## src/rtl/vga_pkg.sv

```systemverilog
// Shared raster timing sets, sync polarity constants and sizing helpers for the
// VGA timing generator family.
package vga_pkg;

  typedef struct packed {
    int h_active;
    int h_fp;
    int h_sync;
    int h_bp;
    int v_active;
    int v_fp;
    int v_sync;
    int v_bp;
  } vga_timing_t;

  localparam vga_timing_t TIMING_640X480_60  = '{640, 16, 96, 48, 480, 10, 2, 33};
  localparam vga_timing_t TIMING_800X600_60  = '{800, 40, 128, 88, 600, 1, 4, 23};
  localparam vga_timing_t TIMING_1280X720_60 = '{1280, 110, 40, 220, 720, 5, 5, 20};

  localparam bit SYNC_ACTIVE_LOW  = 1'b0;
  localparam bit SYNC_ACTIVE_HIGH = 1'b1;

  function automatic int line_total(input int active, input int fp, input int sync, input int bp);
    return active + fp + sync + bp;
  endfunction

  function automatic int count_width(input int total);
    return (total <= 2) ? 1 : $clog2(total);
  endfunction

endpackage

```

## src/rtl/vga_delay_line.sv

```systemverilog
// Fixed-depth shift register that resets every stage to a caller-chosen idle word,
// so the delayed outputs come out of reset already in their inactive state.
module vga_delay_line #(
  parameter int               WIDTH     = 1,
  parameter int               DEPTH     = 1,
  parameter logic [WIDTH-1:0] RESET_VAL = '0
) (
  input  logic             i_pixel_clock,
  input  logic             i_reset_n,
  input  logic [WIDTH-1:0] din,
  output logic [WIDTH-1:0] dout
);

  logic [WIDTH-1:0] stages [DEPTH];

  always_ff @(posedge i_pixel_clock or negedge i_reset_n) begin
    if (!i_reset_n) begin
      for (int i = 0; i < DEPTH; i++) begin
        stages[i] <= RESET_VAL;
      end
    end else begin
      stages[0] <= din;
      for (int i = 1; i < DEPTH; i++) begin
        stages[i] <= stages[i-1];
      end
    end
  end

  assign dout = stages[DEPTH-1];

endmodule

```

## src/rtl/vga_timing_gen.sv

```systemverilog
// Parametrised raster timing generator: a fetch-side coordinate stream and a video
// stream that trails it by FETCH_LEAD cycles so the pixel reader can prefetch.
module vga_timing_gen
  import vga_pkg::*;
#(
  parameter int H_ACTIVE   = TIMING_640X480_60.h_active,
  parameter int H_FP       = TIMING_640X480_60.h_fp,
  parameter int H_SYNC     = TIMING_640X480_60.h_sync,
  parameter int H_BP       = TIMING_640X480_60.h_bp,
  parameter int V_ACTIVE   = TIMING_640X480_60.v_active,
  parameter int V_FP       = TIMING_640X480_60.v_fp,
  parameter int V_SYNC     = TIMING_640X480_60.v_sync,
  parameter int V_BP       = TIMING_640X480_60.v_bp,
  parameter bit HSYNC_POL  = SYNC_ACTIVE_LOW,
  parameter bit VSYNC_POL  = SYNC_ACTIVE_LOW,
  parameter int FETCH_LEAD = 4,
  localparam int H_TOTAL   = line_total(H_ACTIVE, H_FP, H_SYNC, H_BP),
  localparam int V_TOTAL   = line_total(V_ACTIVE, V_FP, V_SYNC, V_BP),
  localparam int HW        = count_width(H_TOTAL),
  localparam int VW        = count_width(V_TOTAL)
) (
  input  logic          i_pixel_clock,
  input  logic          i_reset_n,
  input  logic          i_enable,
  output logic          o_fetch_valid,
  output logic [HW-1:0] o_fetch_x,
  output logic [VW-1:0] o_fetch_y,
  output logic          o_fetch_frame_start,
  output logic          o_hsync,
  output logic          o_vsync,
  output logic          o_de,
  output logic [HW-1:0] o_hpos,
  output logic [VW-1:0] o_vpos,
  output logic          o_frame_start,
  output logic          o_line_start
);

  localparam logic [HW-1:0] H_LAST   = HW'(H_TOTAL - 1);
  localparam logic [HW-1:0] H_ACT    = HW'(H_ACTIVE);
  localparam logic [HW-1:0] HS_START = HW'(H_ACTIVE + H_FP);
  localparam logic [HW-1:0] HS_END   = HW'(H_ACTIVE + H_FP + H_SYNC);
  localparam logic [VW-1:0] V_LAST   = VW'(V_TOTAL - 1);
  localparam logic [VW-1:0] V_ACT    = VW'(V_ACTIVE);
  localparam logic [VW-1:0] VS_START = VW'(V_ACTIVE + V_FP);
  localparam logic [VW-1:0] VS_END   = VW'(V_ACTIVE + V_FP + V_SYNC);

  localparam int DW = 5 + HW + VW;
  localparam logic [DW-1:0] IDLE_WORD = {~HSYNC_POL, ~VSYNC_POL, 3'b000, {HW{1'b0}}, {VW{1'b0}}};

  logic [HW-1:0] hc;
  logic [VW-1:0] vc;
  logic          active;
  logic          hsync_on;
  logic          vsync_on;
  logic          fetch_hsync;
  logic          fetch_vsync;
  logic          fetch_line_start;
  logic [DW-1:0] fetch_word;
  logic [DW-1:0] video_word;

  always_ff @(posedge i_pixel_clock or negedge i_reset_n) begin
    if (!i_reset_n) begin
      hc <= '0;
      vc <= '0;
    end else if (!i_enable) begin
      hc <= '0;
      vc <= '0;
    end else if (hc == H_LAST) begin
      hc <= '0;
      vc <= (vc == V_LAST) ? '0 : vc + VW'(1);
    end else begin
      hc <= hc + HW'(1);
    end
  end

  assign active   = (hc < H_ACT) && (vc < V_ACT);
  assign hsync_on = (hc >= HS_START) && (hc < HS_END);
  assign vsync_on = (vc >= VS_START) && (vc < VS_END);

  // A stopped raster presents idle values here rather than decoding the parked (0,0).
  always_ff @(posedge i_pixel_clock or negedge i_reset_n) begin
    if (!i_reset_n) begin
      o_fetch_valid       <= 1'b0;
      o_fetch_x           <= '0;
      o_fetch_y           <= '0;
      o_fetch_frame_start <= 1'b0;
      fetch_hsync         <= ~HSYNC_POL;
      fetch_vsync         <= ~VSYNC_POL;
      fetch_line_start    <= 1'b0;
    end else if (!i_enable) begin
      o_fetch_valid       <= 1'b0;
      o_fetch_x           <= '0;
      o_fetch_y           <= '0;
      o_fetch_frame_start <= 1'b0;
      fetch_hsync         <= ~HSYNC_POL;
      fetch_vsync         <= ~VSYNC_POL;
      fetch_line_start    <= 1'b0;
    end else begin
      o_fetch_valid       <= active;
      o_fetch_x           <= hc;
      o_fetch_y           <= vc;
      o_fetch_frame_start <= (hc == '0) && (vc == '0);
      fetch_hsync         <= hsync_on ? HSYNC_POL : ~HSYNC_POL;
      fetch_vsync         <= vsync_on ? VSYNC_POL : ~VSYNC_POL;
      fetch_line_start    <= (hc == '0) && (vc < V_ACT);
    end
  end

  assign fetch_word = {fetch_hsync, fetch_vsync, o_fetch_valid, fetch_line_start,
                       o_fetch_frame_start, o_fetch_x, o_fetch_y};

  vga_delay_line #(
    .WIDTH     (DW),
    .DEPTH     (FETCH_LEAD),
    .RESET_VAL (IDLE_WORD)
  ) u_video_delay (
    .i_pixel_clock (i_pixel_clock),
    .i_reset_n     (i_reset_n),
    .din           (fetch_word),
    .dout          (video_word)
  );

  assign {o_hsync, o_vsync, o_de, o_line_start, o_frame_start, o_hpos, o_vpos} = video_word;

endmodule

```

## config.mk

```make
export PLATFORM = ihp-sg13g2
export DESIGN_NAME = vga_timing_gen
export DESIGN_NICKNAME = d
export VERILOG_FILES = /design/src/rtl/vga_pkg.sv /design/src/rtl/vga_delay_line.sv /design/src/rtl/vga_timing_gen.sv
export SDC_FILE = /design/constraint.sdc
export NUM_CORES = 1
export LEC_CHECK = 0
export CAP_MARGIN = 25
export CORE_MARGIN = 25
export CORE_UTILIZATION = 60
export DETAILED_ROUTE_END_ITERATION = 10
export DONT_BUFFER_PORTS = 1
export PLACE_DENSITY = 0.82
export SYNTH_ARGS = -nofsm -noshare
export SYNTH_HDL_FRONTEND = slang
export SYNTH_SLANG_ARGS = --single-unit
```

## constraint.sdc

```tcl
create_clock -name i_pixel_clock -period 2 [get_ports i_pixel_clock]
set_input_delay 0 -clock i_pixel_clock [delete_from_list [all_inputs] [get_ports i_pixel_clock]]
set_output_delay 0 -clock i_pixel_clock [all_outputs]
set_load 0.005 [all_outputs]
```

==> results of run 1 <==
## cell type report
type                       instances  area share (%)
inverter                           7           0.407
multi-input combinational        119            12.8
clock inverter                    15           0.871
sequential                       145            75.8
timing repair buffer              11           0.949
clock buffer                      49            9.14
## worst max-delay path, stage by stage, from the launching register on
cell      delay, ns
dfrbpq_1       0.27
nand4_1        0.20
or4_1          0.30
buf_1          0.15
or4_1          0.21
nand3_1        0.05
## flip-flops by register name, summed over array words and instances, names as in the netlist
register	count
fetch_hsync	1
fetch_line_start	1
fetch_vsync	1
hc	10
o_fetch_frame_start	1
o_fetch_valid	1
o_fetch_x	10
o_fetch_y	10
u_video_delay.dout	25
u_video_delay.stages	75
vc	10
## cells in the final DEF (no fill, tap or decap)
master,instances
mux2_1,5
and2_1,17
xor2_1,5
nor2b_1,1
nor3_1,6
xnor2_1,2
nor4_1,7
or3_1,1
a21o_1,1
nand4_1,8
nor2_1,19
dlygate4sd3_1,1
a21oi_1,4
or2_1,1
inv_1,22
nand3_1,12
or4_1,3
buf_8,16
and3_1,2
nor4_2,1
nand3b_1,3
nand2_1,14
buf_4,33
a22oi_1,1
o21ai_1,3
dfrbpq_1,145
and4_1,3
buf_1,10
## routing by layer
layer / global-route usage (%) / vias up / part of all wire (%)
Metal1: - / 1194 / -
Metal2: 14.1 / 955 / 59
Metal3: 6.37 / 79 / 37
Metal4: 0.220 / 0 / 4.6
Metal5: 0 / - / 0
## worst paths after layout
check                           slack (ns)  depth (start not counted)                  endpoint
min in group i_pixel_clock            0.19                          0  u_video_delay.stages[27]
worst max-delay path                  0.70                          5                     vc[3]
max in group asynchronous             2.20                          0          fetch_line_start
worst min register to register        0.19                          0  u_video_delay.stages[27]
worst min-delay path                 -0.30                          0              o_fetch_y[8]
worst max register to register        0.70                          5                     vc[3]
## power by group
group	total (W)	switching, W	internal (W)
Sequential	0.00403	0.0000250	0.00400
Combinational	0.0000342	0.0000205	0.0000137
Clock	0.00196	0.000747	0.00121
## metrics by stage
| step | power [W] | std cells | utilization [%] | cell area (um^2) | setup WS, ns |
|---|---|---|---|---|---|
| floorplan | 0.00409 | 298 | - | 8540 | 0.881 |
| global placement | 0.00410 | 278 | 60.4 | 8400 | 0.838 |
| detailed placement | 0.00410 | 278 | 60.4 | 8400 | 0.753 |
| CTS | 0.00606 | 343 | 67.3 | 9350 | 0.725 |
| global route | 0.00621 | 346 | 67.5 | 9370 | 0.613 |
| finish | 0.00602 | 346 | 67.5 | 9370 | 0.701 |
## Yosys cell counts (3+ instances only)
| library cell | instances | area [um^2] |
|---|---|---|
| a21oi_1 | 4 | 36.3 |
| nor2_1 | 19 | 138 |
| dfrbpq_1 | 145 | 7100 |
| buf_1 | 26 | 189 |
| and2_1 | 17 | 154 |
| nand4_1 | 8 | 87.1 |
| and4_1 | 3 | 43.5 |
| o21ai_1 | 3 | 27.2 |
| nand3b_1 | 3 | 38.1 |
| nor4_1 | 7 | 76.2 |
| inv_1 | 7 | 38.1 |
| nand2_1 | 14 | 102 |
| mux2_1 | 5 | 90.7 |
| or4_1 | 3 | 43.5 |
| xor2_1 | 5 | 72.6 |
| nand3_1 | 12 | 109 |
| nor3_1 | 6 | 54.4 |
## cells by family after synthesis
| logic type | synth area share [%] |
|---|---|
| XOR/XNOR | 1.19 |
| multiplexers | 1.06 |
| AND/OR/NAND/NOR | 10.8 |
| buffers and inverters | 2.76 |
| flip-flops | 83.2 |
| AO/OA/AOI/OAI | 1.02 |
==> results.json, run 1 <==
{
  "status": "complete, but fails checks",
  "violations": "hold timing, fanout limit",
  "root_buffer": "buf_4",
  "skew_ns": 0.0123,
  "wirelength_mm": 9.74,
  "route.vias.total": 2228,
  "fin_crit_ns": 1.30,
  "cts_htree_levels": 5,
  "hold_buffers": 1,
  "avgViaCountPerCell": 6.44,
  "worstSetupPathType": "flip-flop to flip-flop",
  "synth_flop_cell": "dfrbpq_1",
  "timing.rr.start": "hc[0]",
  "clkTransAtPathRegs_ns": 0.04,
  "wl_metal2_mm": 5.70,
  "finalCritPeriodShare_pct": 65.0,
  "grt_overflow": 0,
  "seq_area_um2": 7100,
  "required_ns": 2.30,
  "cts.repair.resized": 0,
  "drtPass1Iterations": 4,
  "multiInputGateArea_um2": 1200,
  "metal4_length_um": 445,
  "grt_pass1_wl_mm": 15.5,
  "max_freq_ghz": 0.770,
  "syn_avg_cell_area_um2": 28.7,
  "cts_setup_buffers": 0,
  "rsz0062_at_grt": "no",
  "crit_arrival_ns": 1.60,
  "synth-seq-cells": 145,
  "numPortBuffers": 0,
  "cp-end-kind": "flip-flop",
  "ys.warnings.count": 1,
  "drcViolationCount": 0,
  "cts_tree": "built",
  "fin_hold_ws_ns": -0.302,
  "rows": 31,
  "syn_area_um2": 8540,
  "hold_viol": 145,
  "ys_types": 26,
  "setup_violations": 0,
  "cts_num_sinks": 145,
  "num_antenna_cells": 0,
  "drt-wirelength-per-cell_um": 28.1,
  "io_pins": 50,
  "fin_setup_tns_ns": 0,
  "tapCellCount": 0,
  "clk_path_buf_depth": 3,
  "layout.nets": 336,
  "grt_max_degree": 146,
  "dpl.hpwl_mm": 5.80,
  "antenna_found_initial": 0,
  "syn_inst": 298,
  "max_slew_margin_pct": 86.6,
  "routed-wl-metal3_mm": 3.59,
  "core-area_um2": 13900,
  "start_kind": "flip-flop",
  "cts_buffers": 49,
  "die_h_um": 169,
  "yosysSeqAreaShare_pct": 83.2,
  "tightest_slew_ns": 0.335,
  "report.final.slew_viol_count": 0,
  "grt_pass1_vias": 2197,
  "cp-startpoint": "hc[0]",
  "maxCapViolCount": 0,
  "grt.total_usage_pct": 4.93,
  "start_util_pct": 61.5,
  "post_route_cells_drive_above_1_share_pct": 14.5,
  "fillers": 546,
  "drv_fanout": 1,
  "syn_nets": 301,
  "die_area_um2": 28700,
  "critPathMaxFanout": 8,
  "drt_iter0_markers": 205,
  "insertion_delay_ns": 0.43,
  "syn_to_final_growth_pct": 9.71,
  "gp_congestion": 0.496,
  "die_w_um": 169,
  "ir_drop_v": 0.00473,
  "drtAntennaViolNets": 0,
  "leakage_nw": 349,
  "min_path_type": "primary input to asynchronous set/reset pin",
  "powerDensity_nw_per_um2": 642
}
Note: power is estimated with default switching activity, not from simulation.
==> run 2, diff against run 1 <==
--- a/config.mk
+++ b/config.mk
@@ -7,10 +7,10 @@
 export LEC_CHECK = 0
 export CAP_MARGIN = 25
 export CORE_MARGIN = 25
-export CORE_UTILIZATION = 60
+export CORE_UTILIZATION = 53
 export DETAILED_ROUTE_END_ITERATION = 10
 export DONT_BUFFER_PORTS = 1
-export PLACE_DENSITY = 0.82
+export PLACE_DENSITY = 0.77
 export SYNTH_ARGS = -nofsm -noshare
 export SYNTH_HDL_FRONTEND = slang
 export SYNTH_SLANG_ARGS = --single-unit
==> constraint.sdc (replaced) <==
create_clock -name i_pixel_clock -period 1.1 [get_ports i_pixel_clock]
set_input_delay 0 -clock i_pixel_clock [delete_from_list [all_inputs] [get_ports i_pixel_clock]]
set_output_delay 0 -clock i_pixel_clock [all_outputs]
set_load 0.005 [all_outputs]
==> results.json, run 2 (synthesized netlist as in run 1, its figures left out) <==
{
  "clkTransAtPathRegs_ns": 0.04,
  "die_h_um": 177,
  "grt.total_usage_pct": 4.85,
  "wirelength_mm": 10.8,
  "max_freq_ghz": 0.875,
  "drtPass1Iterations": 4,
  "powerDensity_nw_per_um2": 1120,
  "final_common_cell": "dfrbpq_1",
  "critPathMaxFanout": 4,
  "num_antenna_cells": 0,
  "rows": 33,
  "fin_crit_ns": 1.14,
  "cp-end-kind": "flip-flop",
  "place_ws_ns": -0.0381,
  "dpl.cell_count": 288,
  "grt_overflow": 0,
  "fin_cells": 378,
  "drv_fanout": 1,
  "cts_num_sinks": 145,
  "drtAntennaViolNets": 0,
  "worstSetupPathType": "flip-flop to flip-flop",
  "violations": "hold timing, fanout limit, setup timing",
  "post_route_cells_drive_above_1_share_pct": 17.2,
  "cts_buffers": 49,
  "tapCellCount": 0,
  "antenna_found_initial": 0,
  "fillers": 674,
  "placed_area_um2": 8470,
  "multiInputGateArea_um2": 1260,
  "core-area_um2": 15700,
  "max_slew_margin_pct": 89.2,
  "root_buffer": "buf_4",
  "cp_cell_sequence": "nand4_1 -> or4_1 -> nor3_1 -> mux2_1",
  "report.final.slew_viol_count": 0,
  "leakage_nw": 444,
  "drcViolationCount": 0,
  "cts_htree_levels": 5,
  "top_register": "u_video_delay.stages",
  "avgViaCountPerCell": 6.26,
  "gp_congestion": 0.496,
  "ir_drop_v": 0.0133,
  "hold_buffers": 17,
  "grt_pass1_wl_mm": 16.9,
  "rsz0062_at_grt": "yes",
  "required_ns": 1.40,
  "numPortBuffers": 0,
  "die_area_um2": 31300,
  "maxCapViolCount": 0,
  "start_kind": "flip-flop",
  "largest_reg_flops": 75,
  "finalCritPeriodShare_pct": 104,
  "skew_ns": 0.00837,
  "drt-wirelength-per-cell_um": 28.5,
  "hold_viol": 145,
  "post-route-util_pct": 62.4,
  "drt_iter0_markers": 143,
  "cts_tree": "built",
  "status": "complete, but fails checks",
  "die_w_um": 177,
  "cp_slowest_cell": "or4_1",
  "seq_area_um2": 7110,
  "syn_to_final_growth_pct": 15.1,
  "clk_path_buf_depth": 3,
  "fin_area_um2": 9830,
  "final_cell_mix": "dfrbpq_1 (143), buf_4 (33), inv_1 (22)",
  "min_path_type": "primary input to asynchronous set/reset pin",
  "grt_pass1_vias": 2308,
  "fin_hold_ws_ns": -0.307,
  "io_pins": 50,
  "start_util_pct": 54.2,
  "dpl.hpwl_mm": 6.06,
  "cp_slowest_stage_delay_ns": 0.32,
  "setup_violations": 6,
  "layout.nets": 368,
  "route.vias.total": 2367,
  "grt_max_degree": 146,
  "tightest_slew_ns": 0.270,
  "insertion_delay_ns": 0.42,
  "worst_slack_ns": -0.0431,
  "crit_arrival_ns": 1.44
}
run 2: final cells by class:
type	count	area share, %
Clock buffer	49	8.71
Clock inverter	15	0.830
Inverter	7	0.388
Multi-Input combinational cell	119	12.8
Sequential cell	145	72.3
Timing Repair Buffer	43	5.02
run 2: report_power, final:
group          internal, W  switching [W]
Combinational    0.0000438      0.0000431
Clock              0.00220        0.00136
Sequential         0.00728      0.0000396
run 2: path summary, 6_finish.rpt:
| check | from | endpoint | slack (ns) | cells past startpoint |
|---|---|---|---|---|
| hold / removal | i_reset_n | vc[6] | -0.31 | 0 |
| hold reg to reg | u_video_delay.stages[73] | u_video_delay.stages[48] | 0.19 | 0 |
| setup reg to reg | hc[2] | vc[5] | -0.04 | 4 |
| max in group asynchronous | i_reset_n | u_video_delay.stages[35] | 1.28 | 0 |
| min in group i_pixel_clock | i_enable | o_fetch_x[5] | 0.03 | 2 |
| setup / recovery | hc[2] | vc[5] | -0.04 | 4 |
run 2: worst max-delay path, delay by kind of cell, from the launching register on:
kind,cells,cell delay (ns)
simple gates,3,0.63
mux,1,0.19
flops,1,0.19
run 2: through the flow:
| step | hold WS (ns) | TNS [ns] | power, W |
|---|---|---|---|
| floorplan | 0.0970 | -0.0323 | 0.00744 |
| global placement | 0.109 | 0 | 0.00745 |
| detailed placement | 0.109 | -0.108 | 0.00746 |
| CTS | -0.240 | -0.0346 | 0.0110 |
| global route | -0.250 | -0.654 | 0.0113 |
| finish | -0.307 | -0.102 | 0.0110 |
run 2: layer usage:
metal | routed length (um) | vias up | track usage (%)
Metal1 | - | 1264 | -
Metal2 | 6440 | 1018 | 14.2
Metal3 | 3840 | 85 | 6.11
Metal4 | 489 | 0 | 0.0861
Metal5 | 0 | - | 0
run 2: what timing repair did:
item	CTS	global route
setup buffers	4	5
endpoints found under the hold margin	184	145
setup endpoints to repair	6	16
pin swaps	2	11
gates resized for setup	2	12
==> run 3, diff against run 2 <==
--- a/config.mk
+++ b/config.mk
@@ -5,11 +5,13 @@
 export SDC_FILE = /design/constraint.sdc
 export NUM_CORES = 1
 export LEC_CHECK = 0
+export ABC_AREA = 1
 export CAP_MARGIN = 25
 export CORE_MARGIN = 25
 export CORE_UTILIZATION = 53
 export DETAILED_ROUTE_END_ITERATION = 10
 export DONT_BUFFER_PORTS = 1
+export MAX_ROUTING_LAYER = Metal4
 export PLACE_DENSITY = 0.77
 export SYNTH_ARGS = -nofsm -noshare
 export SYNTH_HDL_FRONTEND = slang
==> results.json, run 3 <==
{
  "io_pins": 50,
  "top_layer_used": "Metal4",
  "fin_hold_ws_ns": -0.299,
  "avgViaCountPerCell": 6.04,
  "path_delay_family": "simple AND/OR/NAND/NOR gates",
  "tapCellCount": 0,
  "synth.top_cells.by_area": "dfrbpq_1 (82%), nand2_1 (4.4%), inv_1 (2.7%)",
  "cts_tree": "built",
  "cts_htree_levels": 5,
  "drt-wirelength-per-cell_um": 25.5,
  "clk_path_buf_depth": 3,
  "worstSetupPathType": "flip-flop to flip-flop",
  "post_route_cells_drive_above_1_share_pct": 17.7,
  "num_antenna_cells": 0,
  "grt_pass1_vias": 2277,
  "tightest_slew_ns": 0.204,
  "critPathMaxFanout": 5,
  "cts_num_sinks": 145,
  "die_area_um2": 31600,
  "synth_common_cells": "dfrbpq_1 (145), nand2_1 (53), inv_1 (43)",
  "report.final.slew_viol_count": 0,
  "crit_arrival_ns": 1.35,
  "top_register": "u_video_delay.stages",
  "placed_area_um2": 8520,
  "synth_flop_cell": "dfrbpq_1",
  "fin_setup_tns_ns": 0,
  "syn_inst": 348,
  "grt.total_usage_pct": 6.18,
  "status": "complete, but fails checks",
  "die_h_um": 178,
  "antenna_found_initial": 0,
  "cp_slowest_cell": "dfrbpq_1",
  "core-area_um2": 15900,
  "powerDensity_nw_per_um2": 1120,
  "rsz0062_at_grt": "yes",
  "max_slew_margin_pct": 91.9,
  "cts_buffers": 49,
  "ys_types": 22,
  "max_freq_ghz": 0.946,
  "place_ws_ns": -0.0267,
  "insertion_delay_ns": 0.42,
  "hold_viol": 145,
  "syn_area_um2": 8670,
  "wirelength_mm": 10.4,
  "synth_compound_area_share_pct": 1.42,
  "root_buffer": "buf_4",
  "min_path_type": "primary input to asynchronous set/reset pin",
  "synth_comb_area_leader": "simple AND/OR/NAND/NOR gates",
  "route.vias.total": 2459,
  "wl_metal2_mm": 6.08,
  "dpl.hpwl_mm": 6.03,
  "finalCritPeriodShare_pct": 96.1,
  "synthMostInstantiatedCell": "dfrbpq_1",
  "gp_congestion": 0.609,
  "layout.nets": 397,
  "maxCapViolCount": 0,
  "start_kind": "flip-flop",
  "cp_cell_sequence": "inv_1 -> nand2_1 -> nor3_2 -> nor2b_2 -> nor2_2 -> nand2_1 -> nand2_1",
  "drtPass1Iterations": 4,
  "fin_area_um2": 9640,
  "grt_pass1_wl_mm": 15.7,
  "synthMuxAreaShare_pct": 0,
  "rows": 33,
  "required_ns": 1.40,
  "start_util_pct": 54.6,
  "crit_top_cell": "nand2_1",
  "synth_xor_area_share_pct": 0.335,
  "leakage_nw": 454,
  "r2r_slack_ns": 0.04,
  "grt_max_degree": 146,
  "drv_fanout": 1,
  "final_cell_mix": "dfrbpq_1 (141), inv_1 (58), nand2_1 (51)",
  "synth-seq-cells": 145,
  "drt_iter0_markers": 178,
  "ys.warnings.count": 1,
  "cp_slowest_stage_delay_ns": 0.20,
  "syn_to_final_growth_pct": 11.2,
  "numPortBuffers": 0,
  "synth.largest_area_cell": "dfrbpq_1",
  "die_w_um": 178,
  "r2r_cells": 7,
  "ir_drop_v": 0.00661,
  "setup_violations": 0,
  "skew_ns": 0.00690,
  "worst_slack_ns": 0.0431,
  "cp_num_buf_inv": 1,
  "timing.rr.start": "hc[6]",
  "drcViolationCount": 0,
  "routed-wl-metal3_mm": 3.65,
  "violations": "hold timing, fanout limit",
  "rr_endpoint": "vc[9]",
  "syn_nets": 351,
  "p_total_w": 0.0108,
  "clkTransAtPathRegs_ns": 0.04,
  "syn_avg_cell_area_um2": 24.9,
  "cp-end-kind": "flip-flop",
  "grt_overflow": 0,
  "final_common_cell": "dfrbpq_1",
  "netlist.area_leader.share_pct": 81.9,
  "fin_crit_ns": 1.06,
  "yosysSeqAreaShare_pct": 81.9,
  "drtAntennaViolNets": 0,
  "largest_reg_flops": 75,
  "metal4_length_um": 653,
  "synth-simple-area-share_pct": 11.4
}
-- run 3: per-layer routing --
| metal | track usage, % | vias to the layer above |
|---|---|---|
| Metal2 | 13.2 | 1055 |
| Metal3 | 5.50 | 110 |
| Metal4 | 0.0576 | 0 |
| Metal1 | - | 1294 |
| Metal5 | - | - |
-- run 3: area by class of cell --
class	instances	area, um^2
Multi-Input combinational cell	135	1160
Timing Repair Buffer	20	201
Inverter	43	234
Sequential cell	145	7110
Clock inverter	15	81.6
Clock buffer	49	856
Fill cell	714	6220
-- run 3: how the worst max path moves through the flow --
stage             start  endpoint  slack (ns)  depth (start not counted)
3_5_place_dp      hc[0]     vc[9]       -0.03                          6
5_1_grt           hc[6]     vc[9]       -0.03                          7
3_3_place_gp      vc[1]     vc[8]        0.07                          6
4_1_cts        i_enable     vc[9]       0.007                          6
6_report          hc[6]     vc[9]        0.04                          7
2_1_floorplan     hc[0]     hc[9]        0.18                          6
-- run 3: where the power goes --
part / total, W / internal (W) / switching, W
clock network: 0.00353 / 0.00220 / 0.00133
registers: 0.00722 / 0.00720 / 0.0000166
logic: 0.0000482 / 0.0000164 / 0.0000318
total: 0.0108 / 0.00941 / 0.00138
-- run 3: repair_timing --
item | CTS | global route
hold endpoints to repair | 188 | 147
resized for setup | 0 | 11
hold buffers | 3 | 1
setup buffers | 3 | 3
endpoints found under the setup margin | 5 | 16
pin swaps | 3 | 8
-- run 3: logic make-up (layout without fill, tap and decap cells) --
kind of cell,after synthesis,count (layout)
xor gates and xnor gates,2,2
and+or+nand+nor,120,120
AOI/OAI and AO/OA,13,13
DFF,145,145
buffers and inverters,68,127
-- run 3: through the flow --
step                      utilization, %  cells
after floorplan                        -    348
after global placement              53.7    329
after detailed placement            53.7    329
after CTS                           60.1    399
after global routing                60.8    407
final                               60.8    407
